[src/rtl/key_event_pkg.sv]
// Shared constants for the button-handling blocks: FSM state codes and
// default timing values used by the debouncer and the key event generator.
package key_event_pkg;

  localparam logic [1:0] ST_IDLE    = 2'd0;
  localparam logic [1:0] ST_PRESSED = 2'd1;
  localparam logic [1:0] ST_LONG    = 2'd2;

  // 100 MHz system clock, 1 ms tick, 1 s long press, 200 ms repeat
  localparam int DEF_CLK_DIV   = 100000;
  localparam int DEF_DIV_W     = 17;
  localparam int DEF_LONG_MS   = 1000;
  localparam int DEF_REPEAT_MS = 200;
  localparam int DEF_CNT_W     = 11;

  typedef enum logic [1:0] {
    S_IDLE    = ST_IDLE,
    S_PRESSED = ST_PRESSED,
    S_LONG    = ST_LONG,
    S_SPARE   = 2'd3
  } state_t;

endpackage

[src/rtl/ms_tick_gen.sv]
// Millisecond prescaler: counts 0..CLK_DIV-1 and flags the wrap cycle.
// A synchronous clear restarts the count so ms timing can be aligned
// to an external event.
module ms_tick_gen
  import key_event_pkg::*;
#(
  parameter int CLK_DIV = DEF_CLK_DIV,
  parameter int DIV_W   = DEF_DIV_W
) (
  input  logic clk,
  input  logic rst,
  input  logic clr,
  output logic tick
);

  localparam logic [DIV_W-1:0] DIV_LAST = DIV_W'(CLK_DIV - 1);

  logic [DIV_W-1:0] div_cnt;

  // tick is high in the last cycle of each CLK_DIV-long period
  assign tick = (div_cnt == DIV_LAST);

  // free-running prescaler with synchronous clear
  always_ff @(posedge clk) begin
    if (!rst) begin
      div_cnt <= '0;
    end else if (clr || (div_cnt == DIV_LAST)) begin
      div_cnt <= '0;
    end else begin
      div_cnt <= div_cnt + 1'b1;
    end
  end

endmodule

[src/rtl/key_event_gen.sv]
// Key event generator: turns the debounced button level into single-cycle
// press / release / short / long / auto-repeat events plus a holding level.
module key_event_gen
  import key_event_pkg::*;
#(
  parameter int CLK_DIV   = DEF_CLK_DIV,
  parameter int DIV_W     = DEF_DIV_W,
  parameter int LONG_MS   = DEF_LONG_MS,
  parameter int REPEAT_MS = DEF_REPEAT_MS,
  parameter int CNT_W     = DEF_CNT_W
) (
  input  logic clk,
  input  logic rst,
  input  logic btn_lvl,
  output logic press_pulse,
  output logic release_pulse,
  output logic short_pulse,
  output logic long_pulse,
  output logic repeat_pulse,
  output logic holding
);

  localparam logic [CNT_W-1:0] LONG_LAST   = CNT_W'(LONG_MS - 1);
  localparam logic [CNT_W-1:0] REPEAT_LAST = CNT_W'(REPEAT_MS - 1);

  logic             s1;
  logic             s2;
  logic             s_prev;
  logic             rise;
  logic             fall;
  logic             tick;
  logic             tick_clr;
  logic [CNT_W-1:0] ms_cnt;
  state_t           state;

  // bring the asynchronous level into the clk domain and keep one cycle of history
  always_ff @(posedge clk) begin
    if (!rst) begin
      s1     <= 1'b0;
      s2     <= 1'b0;
      s_prev <= 1'b0;
    end else begin
      s1     <= btn_lvl;
      s2     <= s1;
      s_prev <= s2;
    end
  end

  assign rise = s2 & ~s_prev;
  assign fall = ~s2 & s_prev;

  // restarting the prescaler at the press makes every ms boundary
  // an exact multiple of CLK_DIV cycles after press_pulse
  assign tick_clr = (state == S_IDLE) && rise;

  ms_tick_gen #(
    .CLK_DIV (CLK_DIV),
    .DIV_W   (DIV_W)
  ) u_ms_tick (
    .clk  (clk),
    .rst  (rst),
    .clr  (tick_clr),
    .tick (tick)
  );

  // event FSM; release always beats a coincident long/repeat threshold
  always_ff @(posedge clk) begin
    if (!rst) begin
      state         <= S_IDLE;
      ms_cnt        <= '0;
      press_pulse   <= 1'b0;
      release_pulse <= 1'b0;
      short_pulse   <= 1'b0;
      long_pulse    <= 1'b0;
      repeat_pulse  <= 1'b0;
      holding       <= 1'b0;
    end else begin
      press_pulse   <= 1'b0;
      release_pulse <= 1'b0;
      short_pulse   <= 1'b0;
      long_pulse    <= 1'b0;
      repeat_pulse  <= 1'b0;
      case (state)
        S_IDLE: begin
          holding <= 1'b0;
          if (rise) begin
            press_pulse <= 1'b1;
            holding     <= 1'b1;
            ms_cnt      <= '0;
            state       <= S_PRESSED;
          end
        end
        S_PRESSED: begin
          holding <= 1'b1;
          if (fall) begin
            release_pulse <= 1'b1;
            short_pulse   <= 1'b1;
            holding       <= 1'b0;
            state         <= S_IDLE;
          end else if (tick) begin
            if (ms_cnt == LONG_LAST) begin
              long_pulse <= 1'b1;
              ms_cnt     <= '0;
              state      <= S_LONG;
            end else begin
              ms_cnt <= ms_cnt + 1'b1;
            end
          end
        end
        S_LONG: begin
          holding <= 1'b1;
          if (fall) begin
            release_pulse <= 1'b1;
            holding       <= 1'b0;
            state         <= S_IDLE;
          end else if (tick) begin
            if (ms_cnt == REPEAT_LAST) begin
              repeat_pulse <= 1'b1;
              ms_cnt       <= '0;
            end else begin
              ms_cnt <= ms_cnt + 1'b1;
            end
          end
        end
        default: begin
          holding <= 1'b0;
          ms_cnt  <= '0;
          state   <= S_IDLE;
        end
      endcase
    end
  end

endmodule

[config.mk]
export PLATFORM = ihp-sg13g2
export DESIGN_NAME = key_event_gen
export DESIGN_NICKNAME = d
export VERILOG_FILES = /design/src/rtl/key_event_pkg.sv /design/src/rtl/ms_tick_gen.sv /design/src/rtl/key_event_gen.sv
export SDC_FILE = /design/constraint.sdc
export NUM_CORES = 1
export LEC_CHECK = 0
export BUFFER_PORTS_ARGS = -buffer_cell sg13g2_buf_4
export CAP_MARGIN = 20
export CORE_MARGIN = 18
export CORE_UTILIZATION = 40
export DETAILED_ROUTE_END_ITERATION = 10
export MAX_ROUTING_LAYER = Metal4
export SLEW_MARGIN = 25
export SYNTH_ARGS = -nofsm -noshare
export SYNTH_HDL_FRONTEND = slang
export SYNTH_SLANG_ARGS = --single-unit
[constraint.sdc]
create_clock -name clk -period 1.4 [get_ports clk]
set_clock_uncertainty 0.05 [all_clocks]
set_input_delay 0.14 -clock clk [delete_from_list [all_inputs] [get_ports clk]]
set_output_delay 0.14 -clock clk [all_outputs]
set_load 0.02 [all_outputs]
[ihp-sg13g2_excerpts/config.mk]
# Excerpt of ihp-sg13g2/config.mk
# A value set with ?= is a default, which the design's own settings replace.
export DONT_USE_CELLS += \
sg13g2_lgcp_1 \
sg13g2_sighold \
sg13g2_slgcp_1 \
sg13g2_dfrbp_2
export IO_PLACER_V ?= Metal2
export IO_PLACER_H ?= Metal3
export CORE_MARGIN ?= 17.5
export PLACE_DENSITY ?= 0.65
export MIN_ROUTING_LAYER    ?= Metal2
export MAX_ROUTING_LAYER    ?= Metal5
[ihp-sg13g2_excerpts/tech.lef]
# Excerpt of ihp-sg13g2/lef/sg13g2_tech.lef
LAYER Metal2
  TYPE ROUTING ;
  DIRECTION VERTICAL ;
  PITCH 0.48 ;
  WIDTH 0.20 ;
END Metal2
LAYER Metal3
  TYPE ROUTING ;
  DIRECTION HORIZONTAL ;
  PITCH 0.42 ;
  WIDTH 0.20 ;
END Metal3
LAYER Metal4
  TYPE ROUTING ;
  DIRECTION VERTICAL ;
  PITCH 0.48 ;
  WIDTH 0.20 ;
END Metal4
LAYER Metal5
  TYPE ROUTING ;
  DIRECTION HORIZONTAL ;
  PITCH 0.42 ;
  WIDTH 0.20 ;
END Metal5
# Excerpt of ihp-sg13g2/lef/sg13g2_stdcell.lef
SITE CoreSite
  CLASS CORE ;
  SIZE 0.48 BY 3.78 ;
END CoreSite
[ihp-sg13g2_excerpts/setRC.tcl]
# Excerpt of ihp-sg13g2/setRC.tcl
# kohm/um and pF/um, for estimates until the routed wires are extracted.
set_layer_rc -layer Metal2 -resistance 2.53519E-03 -capacitance 1.69121E-04
set_layer_rc -layer Metal3 -resistance 1.54329E-03 -capacitance 1.82832E-04
set_layer_rc -layer Metal4 -resistance 6.31424E-04 -capacitance 1.66454E-04
set_layer_rc -layer Metal5 -resistance 6.84051E-04 -capacitance 8.57431E-05
set_wire_rc -signal -resistance 2.07259E-03 -capacitance 1.73072E-04
set_wire_rc -clock -resistance 2.48603E-03 -capacitance 1.44812E-04
[ihp-sg13g2_excerpts/cells.lib]
/* An excerpt, not the whole library; the values are those that the flow read. It holds, for a
   selection of cell families, the type with the most total area after synthesis of the first run.
   Some cells of the worst setup path after synthesis of the first run are included. Some of that
   path's arcs have their delay table, with only the index points near the path's slews and loads.
   Where several tables fit an arc's edges, the slowest sets its delay; tables that set no delay on
   this path are left out. Everything else is left out. */
/* ihp-sg13g2/lib/sg13g2_stdcell_typ_1p20V_25C.lib */
library (sg13g2_stdcell_typ_1p20V_25C) {
  delay_model : table_lookup;
  capacitive_load_unit (1,pf);
  leakage_power_unit : "1pW";
  time_unit : "1ns";
  voltage_unit : "1V";
  input_threshold_pct_fall : 50;
  input_threshold_pct_rise : 50;
  nom_temperature : 25;
  nom_voltage : 1.2;
  output_threshold_pct_fall : 50;
  output_threshold_pct_rise : 50;
  slew_lower_threshold_pct_fall : 20;
  slew_lower_threshold_pct_rise : 20;
  slew_upper_threshold_pct_fall : 80;
  slew_upper_threshold_pct_rise : 80;
  operating_conditions (sg13g2_stdcell_typ_1p20V_25C) {
    process : 1;
    temperature : 25;
    voltage : 1.2;
  }
  lu_table_template (TIMING_DELAY_7x7ds1) {
    variable_1 : input_net_transition;
    variable_2 : total_output_net_capacitance;
  }
  cell (sg13g2_and2_1) {
    area : 9.072;
    cell_leakage_power : 137.61;
    pin (X) {
      direction : "output";
      function : "(A*B)";
    }
    pin (A) {
      direction : "input";
      capacitance : 0.00254256;
    }
    pin (B) {
      direction : "input";
      capacitance : 0.00253612;
    }
  }
  cell (sg13g2_buf_8) {
    area : 23.5872;
    pin (X) {
      direction : "output";
      function : "A";
      timing () {
        related_pin : "A";
        timing_sense : positive_unate;
        timing_type : combinational;
        cell_rise (TIMING_DELAY_7x7ds1) {
          index_1 ("0.0186, 0.0966, 0.174");
          index_2 ("0.001, 0.1872");
          values ( \
            "0.0558704, 0.128711", \
            "0.0936785, 0.167695", \
            "0.118276, 0.194256" \
          );
        }
      }
    }
    pin (A) {
      direction : "input";
      capacitance : 0.00856578;
    }
  }
  cell (sg13g2_dfrbpq_1) {
    area : 48.9888;
    cell_leakage_power : 510.516;
    pin (Q) {
      direction : "output";
      function : "IQ";
      timing () {
        related_pin : "CLK";
        timing_sense : non_unate;
        timing_type : rising_edge;
        cell_rise (TIMING_DELAY_7x7ds1) {
          index_1 ("0.0186, 0.0966, 0.174");
          index_2 ("0.001, 0.0234");
          values ( \
            "0.156312, 0.221556", \
            "0.193883, 0.259702", \
            "0.219552, 0.28525" \
          );
        }
      }
    }
    pin (CLK) {
      direction : "input";
      capacitance : 0.00276968;
    }
    pin (D) {
      direction : "input";
      capacitance : 0.00141962;
    }
    pin (RESET_B) {
      direction : "input";
      capacitance : 0.00508666;
    }
    ff (IQ,IQN) {
      clear : "RESET_B'";
      clocked_on : "CLK";
      next_state : "D";
    }
  }
  cell (sg13g2_mux2_1) {
    area : 18.144;
    pin (X) {
      direction : "output";
      function : "(!S*A0)+(S*A1)";
      timing () {
        related_pin : "S";
        timing_sense : negative_unate;
        timing_type : combinational;
        when : "(A0 * !A1)";
        cell_fall (TIMING_DELAY_7x7ds1) {
          index_1 ("0.0186, 0.0966");
          index_2 ("0.001, 0.0234");
          values ( \
            "0.138607, 0.204684", \
            "0.171992, 0.237997" \
          );
        }
      }
    }
    pin (A0) {
      direction : "input";
      capacitance : 0.00278055;
    }
    pin (A1) {
      direction : "input";
      capacitance : 0.00288461;
    }
    pin (S) {
      direction : "input";
      capacitance : 0.00505031;
    }
  }
  cell (sg13g2_nand2_1) {
    area : 7.2576;
    cell_leakage_power : 81.2456;
    pin (Y) {
      direction : "output";
      function : "!(A*B)";
    }
    pin (A) {
      direction : "input";
      capacitance : 0.00288593;
    }
    pin (B) {
      direction : "input";
      capacitance : 0.00297812;
    }
  }
  cell (sg13g2_nor2_1) {
    area : 7.2576;
    cell_leakage_power : 82.9235;
    pin (Y) {
      direction : "output";
      function : "!(A+B)";
    }
    pin (A) {
      direction : "input";
      capacitance : 0.00304068;
    }
    pin (B) {
      direction : "input";
      capacitance : 0.00291906;
    }
  }
  cell (sg13g2_nor4_2) {
    area : 21.7728;
    pin (Y) {
      direction : "output";
      function : "!(A+B+C+D)";
      timing () {
        related_pin : "B";
        timing_sense : negative_unate;
        timing_type : combinational;
        cell_rise (TIMING_DELAY_7x7ds1) {
          index_1 ("0.0966, 0.174, 0.3294");
          index_2 ("0.001, 0.0468");
          values ( \
            "0.131772, 0.407908", \
            "0.148284, 0.429142", \
            "0.171035, 0.469407" \
          );
        }
      }
    }
    pin (A) {
      direction : "input";
      capacitance : 0.00575888;
    }
    pin (B) {
      direction : "input";
      capacitance : 0.00571716;
    }
    pin (C) {
      direction : "input";
      capacitance : 0.00567206;
    }
    pin (D) {
      direction : "input";
      capacitance : 0.00553397;
    }
  }
  cell (sg13g2_xor2_1) {
    area : 14.5152;
    cell_leakage_power : 184.817;
    pin (X) {
      direction : "output";
      function : "(A^B)";
    }
    pin (A) {
      direction : "input";
      capacitance : 0.00574527;
    }
    pin (B) {
      direction : "input";
      capacitance : 0.00513561;
    }
  }
}
The excerpt's cells in the synthesized netlist of the first run
{"cell_type": "dfrbpq_1", "n": 39, "total_area_um2": 1910.6}
{"cell_type": "nor2_1", "n": 25, "total_area_um2": 181.4}
{"cell_type": "nand2_1", "n": 19, "total_area_um2": 137.9}
{"cell_type": "xor2_1", "n": 9, "total_area_um2": 130.6}
{"cell_type": "and2_1", "n": 13, "total_area_um2": 117.9}
{"cell_type": "mux2_1", "n": 4, "total_area_um2": 72.6}
{"cell_type": "nor4_2", "n": 3, "total_area_um2": 65.3}
{"cell_type": "buf_8", "n": 2, "total_area_um2": 47.2}
{"cell_type": "other types (25)", "n": 111, "total_area_um2": 1152.1}
{"cell_type": "all cells", "n": 225, "total_area_um2": 3815.6}

Cell delays on the worst setup path before layout of the first run
Ideal clock, no wire load.
{"block": "synth_path_start", "path_kind": "flip-flop to flip-flop", "launch_clk_at_ns": 0.0000}
{"cell_type": "dfrbpq_1", "arc": "CLK to Q", "edges": "rise to rise", "in_slew_ns": 0.0000, "fanout": 5, "load_pF": 0.0174, "cell_delay_ns": 0.1951, "out_arrival_ns": 0.1951}
{"cell_type": "nand4_1", "arc": "A to Y", "edges": "rise to fall", "in_slew_ns": 0.0802, "fanout": 4, "load_pF": 0.0193, "cell_delay_ns": 0.2286, "out_arrival_ns": 0.4236}
{"cell_type": "nor4_2", "arc": "B to Y", "edges": "fall to rise", "in_slew_ns": 0.2432, "fanout": 5, "load_pF": 0.0172, "cell_delay_ns": 0.2606, "out_arrival_ns": 0.6843}
{"cell_type": "a21o_1", "arc": "A1 to X", "edges": "rise to rise", "in_slew_ns": 0.2164, "fanout": 1, "load_pF": 0.0087, "cell_delay_ns": 0.1772, "out_arrival_ns": 0.8615}
{"cell_type": "buf_8", "arc": "A to X", "edges": "rise to rise", "in_slew_ns": 0.0545, "fanout": 8, "load_pF": 0.0236, "cell_delay_ns": 0.0822, "out_arrival_ns": 0.9436}
{"cell_type": "and4_1", "arc": "D to X", "edges": "rise to rise", "in_slew_ns": 0.0269, "fanout": 1, "load_pF": 0.0051, "cell_delay_ns": 0.1578, "out_arrival_ns": 1.1014}
{"cell_type": "mux2_1", "arc": "S to X", "edges": "rise to fall", "in_slew_ns": 0.0473, "fanout": 1, "load_pF": 0.0014, "cell_delay_ns": 0.1522, "out_arrival_ns": 1.2536}
{"block": "synth_path_end", "arrival_ns": 1.2536, "t_required_ns": 1.2283, "path_slack_ns": -0.0253}

==> results of run 1 <==
==> flip-flops by register name (all words and copies together) (netlist names) <==
register	cells
u_ms_tick.div_cnt	17
repeat_pulse	1
ms_cnt	11
state	2
s_prev	1
press_pulse	1
s1	1
s2	1
short_pulse	1
release_pulse	1
long_pulse	1
holding	1
==> power by group through the flow <==
stage | Clock, uW | Sequential [uW] | Combinational, uW
finish | 484 | 1530 | 91.3
global route | 546 | 1530 | 103
CTS | 503 | 1530 | 86.4
detailed placement | 0 | 1550 | 86.0
global placement | 0 | 1540 | 85.1
floorplan | 0 | 1550 | 62.8
==> routing by layer <==
metal / GRT usage (%) / up-vias
Metal1: - / 920
Metal2: 10.6 / 732
Metal3: 8.61 / 16
Metal4: 0.0531 / 0
Metal5: - / -
==> worst min-delay path by stage <==
stage | cells past startpoint | start | to | slack (ps)
after floorplan | 1 | btn_lvl | s1 | 180
after global placement | 1 | s1 | s2 | 200
after detailed placement | 1 | s1 | s2 | 200
after CTS | 2 | btn_lvl | s1 | 9
after global routing | 3 | rst | ms_cnt[5] | 50
final | 3 | rst | ms_cnt[5] | 60
==> Yosys cell counts, drive strengths merged, types with 4 or more instances <==
cell type  instances  share of area [%]
nand3b             4                1.3
inv                7                1.0
buf                7                2.5
mux2               4                1.9
o21ai              6                1.4
xor2               9                3.4
and3               4                1.3
nand3             11                2.6
nand4              9                2.6
or2                5                1.3
nand2             19                3.6
nor2              25                4.8
nor3              12                2.9
nand2b             7                1.7
xnor2              6                2.3
nor2b              6                1.4
a21oi              7                1.8
dfrbpq            39                 50
and2              13                3.1
a21o               5                1.7
nor4               6                2.6
==> critical path, delay by kind of cell, from the launching register on <==
kind                   cells  cell delay (ps)
buffers and inverters      2              250
DFF                        1              210
AOI/OAI and AO/OA          1               70
and+or+nand+nor            4              640
==> layout make-up <==
type	instances	share of cell area, %
sequential	39	42.8
multi-input combinational	171	39.8
timing repair buffer	33	7.15
tie	39	6.34
clock buffer	9	2.93
inverter	7	0.854
clock inverter	1	0.122
==> stage by stage <==
stage / power [uW] / instances
finish: 2100 / 299
global route: 2180 / 299
CTS: 2120 / 295
detailed placement: 1630 / 285
global placement: 1630 / 285
floorplan: 1610 / 263
==> cells in the final DEF (no fill, tap or decap), drive strengths merged <==
cell         netlist  final
buf                7     41
dfrbpq            39     39
tiehi              1     39
nor2              25     25
nand2             19     19
and2              13     13
nor3              12     12
nand3             11     11
nand4              9      9
xor2               9      9
inv                7      8
nand2b             7      7
a21oi              7      7
nor2b              6      6
o21ai              6      6
xnor2              6      6
nor4               6      6
a21o               5      5
or2                5      5
and3               4      4
nand3b             4      4
mux2               4      4
a221oi             3      3
or3                3      3
and4               3      3
a22oi              2      2
or4                2      2
dlygate4sd3        0      1
==> repair_timing <==
item                                    CTS  global route
endpoints found under the setup margin    1            16
gates cloned                              0             0
setup buffers                             0             3
resized for setup                         0             4
hold endpoints to repair                  0             1
pin swaps                                 1             3
hold buffers                              0             1
==> logic make-up (layout without fill, tap and decap cells) <==
family          Yosys count  in the layout
compound gates           23             23
buf+inv                  14             50
simple gates            129            129
xor+xnor                 15             15
mux                       4              4
flops                    39             39
other cells               1             39
==> summary.md, run 1 <==
| Metric | Value |
|---|---|
| Drt wl/cell | `approximately 19 um` |
| Net Sw Power | `315 uW` |
| Residual DRC | `0` |
| Setup ws final | `64.9 ps` |
| Outcome | `finished, final reports clean` |
| # IOs | `9` |
| Share of cells above drive strength 1 | `a little under 10%` |
| Initial antenna violation count | `0` |
| Vias in the first global route | `1782` |
| Die Ht | `between 100 and 150 um` |
| IO Port Bufs | `8` |
| Cell Int Power | `1790 uW` |
| Worst Setup SP | `u_ms_tick.div_cnt[2]` |
| Die area | `approximately 0.018 sq mm` |
| Fin crit share | `95.4%` |
| Routability cong. | `~0.55` |
| DRT Metal2 WL | `2750 um` |
| CTS tree | `done` |
| Site Rows | `25` |
| DR WL Metal3 | `around 2800 um` |
| Design area | `0.00446 sq mm` |
| Final Core Density | `between 40% and 50%` |
| Main combinational cell family by area after synthesis | `simple AND/OR/NAND/NOR gates` |
| Hold WC Path Type | `in2reg` |
| Multiplexer share of the synthesized area | `1.90%` |
| Worst R2R Path Depth | `7` |
| Synth Flop Type | `dfrbpq_1` |
| Fillers | `roughly 570` |
| Clk Latency, worst-skew pair | `230 ps` |
| Share of total power in the clock network | `23.0%` |
| CP required | `1470 ps` |
| Switch share | `15.0%` |
| Metal4 WL | `72 um` |
| Final Critical Period | `1340 ps` |
| MaxCap Viol Count | `0` |
| Post-Place Cell Area | `around 0.0043 sq mm` |
| Root buf cell | `buf_4` |
| Setup TNS | `0 ps` |
| CTS max path bufs | `2` |
| Initial Util | `41.6%` |
| Largest net degree at the start of global routing | `9` |
| Cell Pwr Density | `471 mW/mm^2` |
| CP Launch Type | `register` |
| Hpwl dp | `4350 um` |
| Global-route wire length before repair | `9490 um` |
| Core area | `0.00916 sq mm` |
| Total wire length | `5670 um` |
| Critical Path, Cell by Cell | `nand4_1 -> nor4_2 -> buf_2 -> a21oi_2 -> buf_1 -> nor4_1 -> or3_1` |
| Num CTS Buffers | `9` |
| Detailed-route via count | `1668` |
| Area of the multi-input gates | `between 0.0015 and 0.002 sq mm` |
| LEAKAGE | `0.302 uW` |
| Slowest CP cell | `dfrbpq_1` |
| Overall Global Routing Usage | `under 10%` |
| Diode count | `0` |
| Fmax | `749 MHz` |
| Worst-path clk slew | `40 ps` |
| Pre-CTS WS | `11.5 ps` |
| Xor-xnor portion of the synthesized cell area | `5.71%` |
| Num tapcells | `0` |
| Critical-path maximum fanout | `5` |
| Die X | `134 um` |
| Netlist cell types | `33` |
| GRT overflow | `0` |
| Flops & latches, synth | `39` |
| Logic gate share of total power | `4.3%` |
| Setup Crit Path Kind | `reg2reg` |
| CTS H-tree lvls | `3` |
| Worst EP arrival | `1400 ps` |
| NumNets Final | `303` |
| Sequential area share after synthesis | `50.1%` |
| Compound-cell area share of the yosys netlist | `6.61%` |
| Max-fanout violation count | `0` |
| Highest routing layer actually used | `Metal4` |
| Worst slew margin | `91.5%` |
| RSZ-0062 raised after global routing | `false` |
| Mean Syn Cell Area | `17.0 sq um` |
| Largest stage delay on the critical path | `210 ps` |
| Mapped cell area | `0.00382 sq mm` |
| Area grow syn2layout | `17.0%` |
| Clock Sink Count | `39` |
| Worst vdd ir | `roughly 0.0045 V` |
| Worst R2R Setup Slack | `60 ps` |
| Sequential power share | `72.6%` |
| Drt pass-1 iters | `4` |
| Sequential cell area | `0.00191 sq mm` |
| Simple logic cell fraction of the synthesized area | `between 30% and 40%` |
| 1st-iter DRT viols | `49` |
| Final hold slack | `55.3 ps` |
| Cell count after synthesis | `225` |
| End of the critical path | `ms_cnt[7]` |
| DR vias/cell | `5.58` |
| Reg-to-reg startpoint | `u_ms_tick.div_cnt[2]` |
| Setup violations, final | `0` |
| Final-report hold violation count | `0` |
| Antenna Nets Post-Route | `0` |
| Worst Max-Slew Pin Slew | `214 ps` |
| Max Slew Vio Count | `0` |
| Worst setup EP type | `register` |
| Ys Warns | `1` |
| End of the worst register-to-register path | `ms_cnt[7]` |
(Power assumes the default switching activity.)
==> run 2: changes to the inputs <==
--- a/config.mk
+++ b/config.mk
@@ -5,6 +5,7 @@
 export SDC_FILE = /design/constraint.sdc
 export NUM_CORES = 1
 export LEC_CHECK = 0
+export ABC_AREA = 1
 export BUFFER_PORTS_ARGS = -buffer_cell sg13g2_buf_4
 export CAP_MARGIN = 20
 export CORE_MARGIN = 18
==> run 2 against run 1 <==
Net effect: the flow now finishes with violations (setup timing); sequential share of layout area rose by 1.3 points; hold slack hardly changed; maximum frequency down 4.8%; utilization is 2.7 points higher; die area decreased by 6.3%; critical path depth up 2; clock power increased by 11%; final cell count rose by 8.4%; critical path type unchanged.
==> summary.md, run 2 <==
| Metric | Value |
|---|---|
| Most frequent cells in the layout | `40 x nor2_1, 39 x tiehi, 37 x dfrbpq_1, 35 x inv_1, 34 x buf_1` |
| Max Slew Vio Count | `0` |
| Failing checks | `setup timing` |
| Share of total power in the clock network | `23.7%` |
| IO Port Bufs | `8` |
| Drt wl/cell | `15.9 um` |
| Area grow syn2layout | `24.4%` |
| Fillers | `510` |
| Routability cong. | `0.560` |
| LEAKAGE | `approximately 0.27 uW` |
| Fmax | `713 MHz` |
| CTS max path bufs | `2` |
| Dpl cells | `299` |
| Die area | `about 0.017 sq mm` |
| Cell count after synthesis | `roughly 230` |
| Num tapcells | `0` |
| Synth Flop Type | `dfrbpq_1` |
| # IOs | `9` |
| Fin crit share | `100%` |
| Area contributors post-synth | `dfrbpq_1 55%, nor2_1 8.7%, nor3_1 6.2%, inv_1 5.5%, nand2_1 5.2%` |
| Die X | `129 um` |
| RSZ-0062 raised after global routing | `true` |
| Initial Util | `41.3%` |
| Root buf cell | `buf_4` |
| Netlist cell types | `24` |
| Setup violations, final | `1` |
| Top-count cell post-synth | `nor2_1` |
| MaxCap Viol Count | `0` |
| Flops & latches, synth | `39` |
| Vias in the first global route | `1670` |
| CP Launch Type | `register` |
| Net Sw Power | `roughly 400 uW` |
| Ys Warns | `1` |
| Core area | `0.00845 sq mm` |
| Cell Int Power | `around 1900 uW` |
| Largest net degree at the start of global routing | `9` |
| Final Core Density | `51.4%` |
| Design area | `0.00434 sq mm` |
| Hpwl dp | `3920 um` |
| Worst setup EP type | `register` |
| Sequential power share | `68.0%` |
| Total wire length | `5160 um` |
| Worst vdd ir | `~0.0035 V` |
| Final Critical Period | `1400 ps` |
| Most common cell after layout, fill and taps aside | `nor2_1` |
| Final-report hold violation count | `0` |
| CTS H-tree lvls | `3` |
| Die Ht | `129 um` |
| Hold WC Path Type | `in2reg` |
| Worst-path clk slew | `50 ps` |
| Synth top area share | `about 55%` |
| Worst EP arrival | `roughly 1500 ps` |
| Setup Crit Path Kind | `reg2reg` |
| Switch share | `17.2%` |
| Share of cells above drive strength 1 | `11.4%` |
| 1st-iter DRT viols | `61` |
| Largest reg by FF count | `u_ms_tick.div_cnt` |
| Sequential area share after synthesis | `about 55%` |
| Mean Syn Cell Area | `~15 sq um` |
| Logic gate share of total power | `8.3%` |
| CP required | `1460 ps` |
| Clock Sink Count | `39` |
| Post-Place Cell Area | `slightly above 0.004 sq mm` |
| Overall Global Routing Usage | `6.62%` |
| Global-route wire length before repair | `around 8600 um` |
| NumNets Final | `322` |
| GRT overflow | `0` |
| Finished Layout Cells | `324` |
| Residual DRC | `0` |
| Synth area leader | `dfrbpq_1` |
| Critical-path maximum fanout | `4` |
| Worst slew margin | `92.4%` |
| Outcome | `complete, but fails checks` |
| Top Registers | `u_ms_tick.div_cnt: 17 flops, ms_cnt: 11 flops, state: 2 flops` |
| Post-synth top cells | `42 x nor2_1, 39 x dfrbpq_1, 35 x inv_1` |
| Diode count | `0` |
| Setup ws final | `-2.72 ps` |
| Max-fanout violation count | `0` |
| DR vias/cell | `around 5.1` |
| Cell Pwr Density | `525 mW/mm^2` |
| Site Rows | `24` |
| Clk Latency, worst-skew pair | `230 ps` |
| Drt pass-1 iters | `4` |
| Detailed-route via count | `1647` |
| Initial antenna violation count | `0` |
| Worst Max-Slew Pin Slew | `about 190 ps` |
| Antenna Nets Post-Route | `0` |
| Num CTS Buffers | `9` |
| Max FFs per register | `17` |
| CTS tree | `done` |
| Mapped cell area | `0.00349 sq mm` |
run 2: power groups by stage:
stage,sequential (uW),combinational (uW),clock (uW)
after CTS,1550,169,563
final,1550,190,539
after floorplan,1570,114,0
after detailed placement,1570,166,0
after global placement,1570,165,0
after global routing,1550,214,612
run 2: repair_timing:
| item | 4_1_cts | 5_1_grt |
|---|---|---|
| hold buffers | 1 | 0 |
| pin swaps | 1 | 7 |
| cloned | 0 | 0 |
| endpoints found under the setup margin | 1 | 17 |
| hold endpoints to repair | 1 | 0 |
| resized for setup | 1 | 12 |
| setup buffers | 1 | 8 |
run 2: cell type report:
class	count	area, sq um	share of cell area, %
tie cells	39	283	6.52
multi-input cells	153	1380	31.8
inverters	35	196	4.52
repair buffers	42	386	8.90
clock buffers	15	174	4.01
flip-flops and latches	39	1910	44.1
clock inverters	1	5.44	0.125
run 2: cell families after synthesis:
logic type             count (synthesis)  synth area share (%)
AND/OR/NAND/NOR                      128                  31.5
AO/OA/AOI/OAI                         21                  5.56
buffers and inverters                 39                  6.34
other                                  1                 0.208
flip-flops                            39                  54.8
XOR/XNOR                               4                  1.66
run 2: metal layers:
| metal | track usage, % | share of wire (%) | wire, um |
|---|---|---|---|
| Metal3 | 8.24 | 47 | 2440 |
| Metal4 | 0 | 2.7 | 139 |
| Metal5 | - | 0 | 0 |
| Metal2 | 11.1 | 50 | 2590 |
run 2: critical path, stage by stage (launching register included):
cell and delay, ps:
dfrbpq_2 200, nand2_2 60, nor3_2 80, nand4_1 150, nor3_2 130, nand4_1 170, nor3_2 150, nand3_1 140
nand2b_2 50, nor2b_2 90
run 2: worst paths after layout:
check                           slack [ps]                 start  cells after the start               endpoint
worst min register to register         210                    s1                      2                     s2
worst max-delay path                    -3  u_ms_tick.div_cnt[0]                      9  u_ms_tick.div_cnt[16]
worst min-delay path                    50                   rst                      3   u_ms_tick.div_cnt[3]
worst max register to register          -3  u_ms_tick.div_cnt[0]                      9  u_ms_tick.div_cnt[16]
run 2: metrics by stage:
step	worst slack, ps	total power (uW)	setup TNS, ps	hold WS, ps
detailed placement	-18.2	1730	-18.2	199
floorplan	-44.5	1680	-44.5	173
CTS	-14.3	2280	-14.3	37.2
global route	-171	2380	-733	35.5
finish	-2.72	2280	-2.72	54.8
global placement	26.5	1730	0	194
==> run 3: changes to the inputs <==
--- a/config.mk
+++ b/config.mk
@@ -5,13 +5,14 @@
 export SDC_FILE = /design/constraint.sdc
 export NUM_CORES = 1
 export LEC_CHECK = 0
-export ABC_AREA = 1
+export ABC_AREA = 0
 export BUFFER_PORTS_ARGS = -buffer_cell sg13g2_buf_4
 export CAP_MARGIN = 20
 export CORE_MARGIN = 18
 export CORE_UTILIZATION = 40
 export DETAILED_ROUTE_END_ITERATION = 10
 export MAX_ROUTING_LAYER = Metal4
+export REMOVE_ABC_BUFFERS = 1
 export SLEW_MARGIN = 25
 export SYNTH_ARGS = -nofsm -noshare
 export SYNTH_HDL_FRONTEND = slang
==> run 3 against run 2 <==
Net effect: the flow now finishes without violations; sequential cell count is the same; critical path depth shrank 4; final cell count is 8.6% lower; first-iteration DRC count decreased by 4.9%; via count is 0.79% lower; combinational power is 52% lower; design area rose by 2.2%; non-clock buffer count shrank 12; utilization shrank 3.0 points; maximum frequency up 8.9%; clock power fell by 9.5%; wire length up 9.3%; largest power group unchanged.
==> summary.md, run 3 (synthesized netlist as in run 1, its figures left out) <==
| Metric | Value |
|---|---|
| Outcome | `finished, final reports clean` |
| Cell Pwr Density | `around 470 mW/mm^2` |
| Setup ws final | `112 ps` |
| Worst hold stages | `3` |
| Sequential power share | `72.5%` |
| CTS max path bufs | `2` |
| Worst setup EP type | `register` |
| Final hold slack | `47.1 ps` |
| Drt wl/cell | `19.1 um` |
| Hold Crit Start | `rst` |
| Total wire length | `5640 um` |
| CTS tree | `done` |
| MaxCap Viol Count | `0` |
| Net Sw Power | `317 uW` |
| Final-report hold violation count | `0` |
| Cell Int Power | `1790 uW` |
| Share of cells above drive strength 1 | `10.1%` |
| Global-route wire length before repair | `9620 um` |
| Design area | `about 0.0044 sq mm` |
| Die area | `0.0179 sq mm` |
| Die Ht | `134 um` |
| Switch share | `between 10% and 20%` |
| Setup violations, final | `0` |
| CTS H-tree lvls | `3` |
| Root buf cell | `buf_4` |
| Antenna Nets Post-Route | `0` |
| Area grow syn2layout | `16.2%` |
| Setup Crit Path Kind | `reg2reg` |
| Sequential cell area | `approximately 0.0019 sq mm` |
| Fin crit share | `just over 90%` |
| Largest stage delay on the critical path | `~260 ps` |
| Worst path top cell family by delay | `simple AND/OR/NAND/NOR gates` |
| Worst-path clk slew | `40 ps` |
| DR vias/cell | `5.52` |
| Metal4 WL | `76 um` |
| Worst path depth | `5` |
| Overall Global Routing Usage | `6.87%` |
| Largest net degree at the start of global routing | `9` |
| Reg-to-reg startpoint | `ms_cnt[1]` |
| LEAKAGE | `~0.3 uW` |
| Drt pass-1 iters | `4` |
| IO Port Bufs | `8` |
| Vias in the first global route | `1715` |
| RSZ-0062 raised after global routing | `true` |
| Clock Sink Count | `39` |
| Site Rows | `25` |
| Max-fanout violation count | `0` |
| CP required | `1460 ps` |
| Final Critical Period | `between 1000 and 1500 ps` |
| Final Core Density | `48.4%` |
| Worst slew margin | `90.1%` |
| Detailed-route via count | `1634` |
| Critical Path, Cell by Cell | `and3_1 -> nand4_1 -> a22oi_1 -> nor4_1 -> or3_1` |
| Fmax | `776 MHz` |
| # IOs | `9` |
| Area of the multi-input gates | `0.00177 sq mm` |
| Initial antenna violation count | `0` |
| Hold WC Path Type | `in2reg` |
| Largest reg by FF count | `u_ms_tick.div_cnt` |
| CP Launch Type | `register` |
| Tot Pwr | `2100 uW` |
| Die X | `134 um` |
| Worst EP arrival | `1350 ps` |
| Logic gate share of total power | `under 10%` |
| Hpwl dp | `4260 um` |
| Diode count | `0` |
| Clk Latency, worst-skew pair | `230 ps` |
| Fillers | `571` |
| Core area | `0.00916 sq mm` |
| Routability cong. | `0.556` |
| Residual DRC | `0` |
| Share of total power in the clock network | `23.2%` |
| Critical-path maximum fanout | `6` |
| Worst Max-Slew Pin Slew | `around 250 ps` |
| Initial Util | `41.6%` |
| GRT overflow | `0` |
| Worst vdd ir | `0.00532 V` |
| Most frequent cells in the layout | `39 x dfrbpq_1, 39 x tiehi, 25 x nor2_1, 19 x nand2_1, 18 x buf_4` |
| 1st-iter DRT viols | `58` |
| Top Registers | `u_ms_tick.div_cnt: 17 flops, ms_cnt: 11 flops, state: 2 flops` |
| Max FFs per register | `17` |
| Max Slew Vio Count | `0` |
| Worst Path Buf+Inv | `0` |
| Pre-CTS WS | `40.8 ps` |
| DRT Metal2 WL | `2800 um` |
| NumNets Final | `300` |
| Num CTS Buffers | `9` |
| Num tapcells | `0` |
| Worst Setup SP | `ms_cnt[1]` |
| Slowest CP cell | `a22oi_1` |
| DR WL Metal3 | `2760 um` |
| Worst R2R Path Depth | `5` |
| Post-Place Cell Area | `0.00425 sq mm` |
[run 3: path summary, 6_finish.rpt]
check                                 end  slack, ps
worst max-delay path            ms_cnt[7]        110
worst min-delay path             state[0]         50
worst max register to register  ms_cnt[7]        110
worst min register to register         s2        220
[run 3: stage by stage]
| stage | instances | TNS [ps] |
|---|---|---|
| finish | 296 | 0 |
| global route | 296 | -20.8 |
| CTS | 293 | 0 |
| detailed placement | 283 | 0 |
| global placement | 283 | 0 |
| floorplan | 256 | -38.9 |
[run 3: routing by layer]
layer / vias up / share of wire [%] / track usage (%)
Metal1: 918 / - / -
Metal4: 0 / 1.3 / 0.0531
Metal5: - / 0 / -
Metal3: 19 / 49 / 8.57
Metal2: 697 / 50 / 11.4
[run 3: final cells by class]
type,count,area share (%)
Clock inverter,1,0.123
Tie cell,39,6.38
Timing Repair Buffer,30,6.79
Sequential cell,39,43.1
Clock buffer,9,2.95
Inverter,7,0.859
Multi-Input combinational cell,171,39.8
[run 3: timing repair]
item / CTS / global route
endpoints found under the hold margin: 0 / 1
resized for setup: 0 / 3
setup buffers: 0 / 2
hold buffers: 0 / 1
setup endpoints to repair: 0 / 27
[run 3: power by group through the flow]
stage	registers (uW)	logic [uW]	clock network, uW
floorplan	1550	51.5	0
global placement	1540	87.9	0
detailed placement	1540	88.4	0
CTS	1520	88.6	516
global route	1520	104	565
finish	1530	90.9	488
[run 3: worst reg2reg max path, delay by kind of cell (launching register included)]
family           cells  stage delay (ps)
AND/OR/NAND/NOR      4              640
AO/OA/AOI/OAI        1              260
flip-flops           1              210
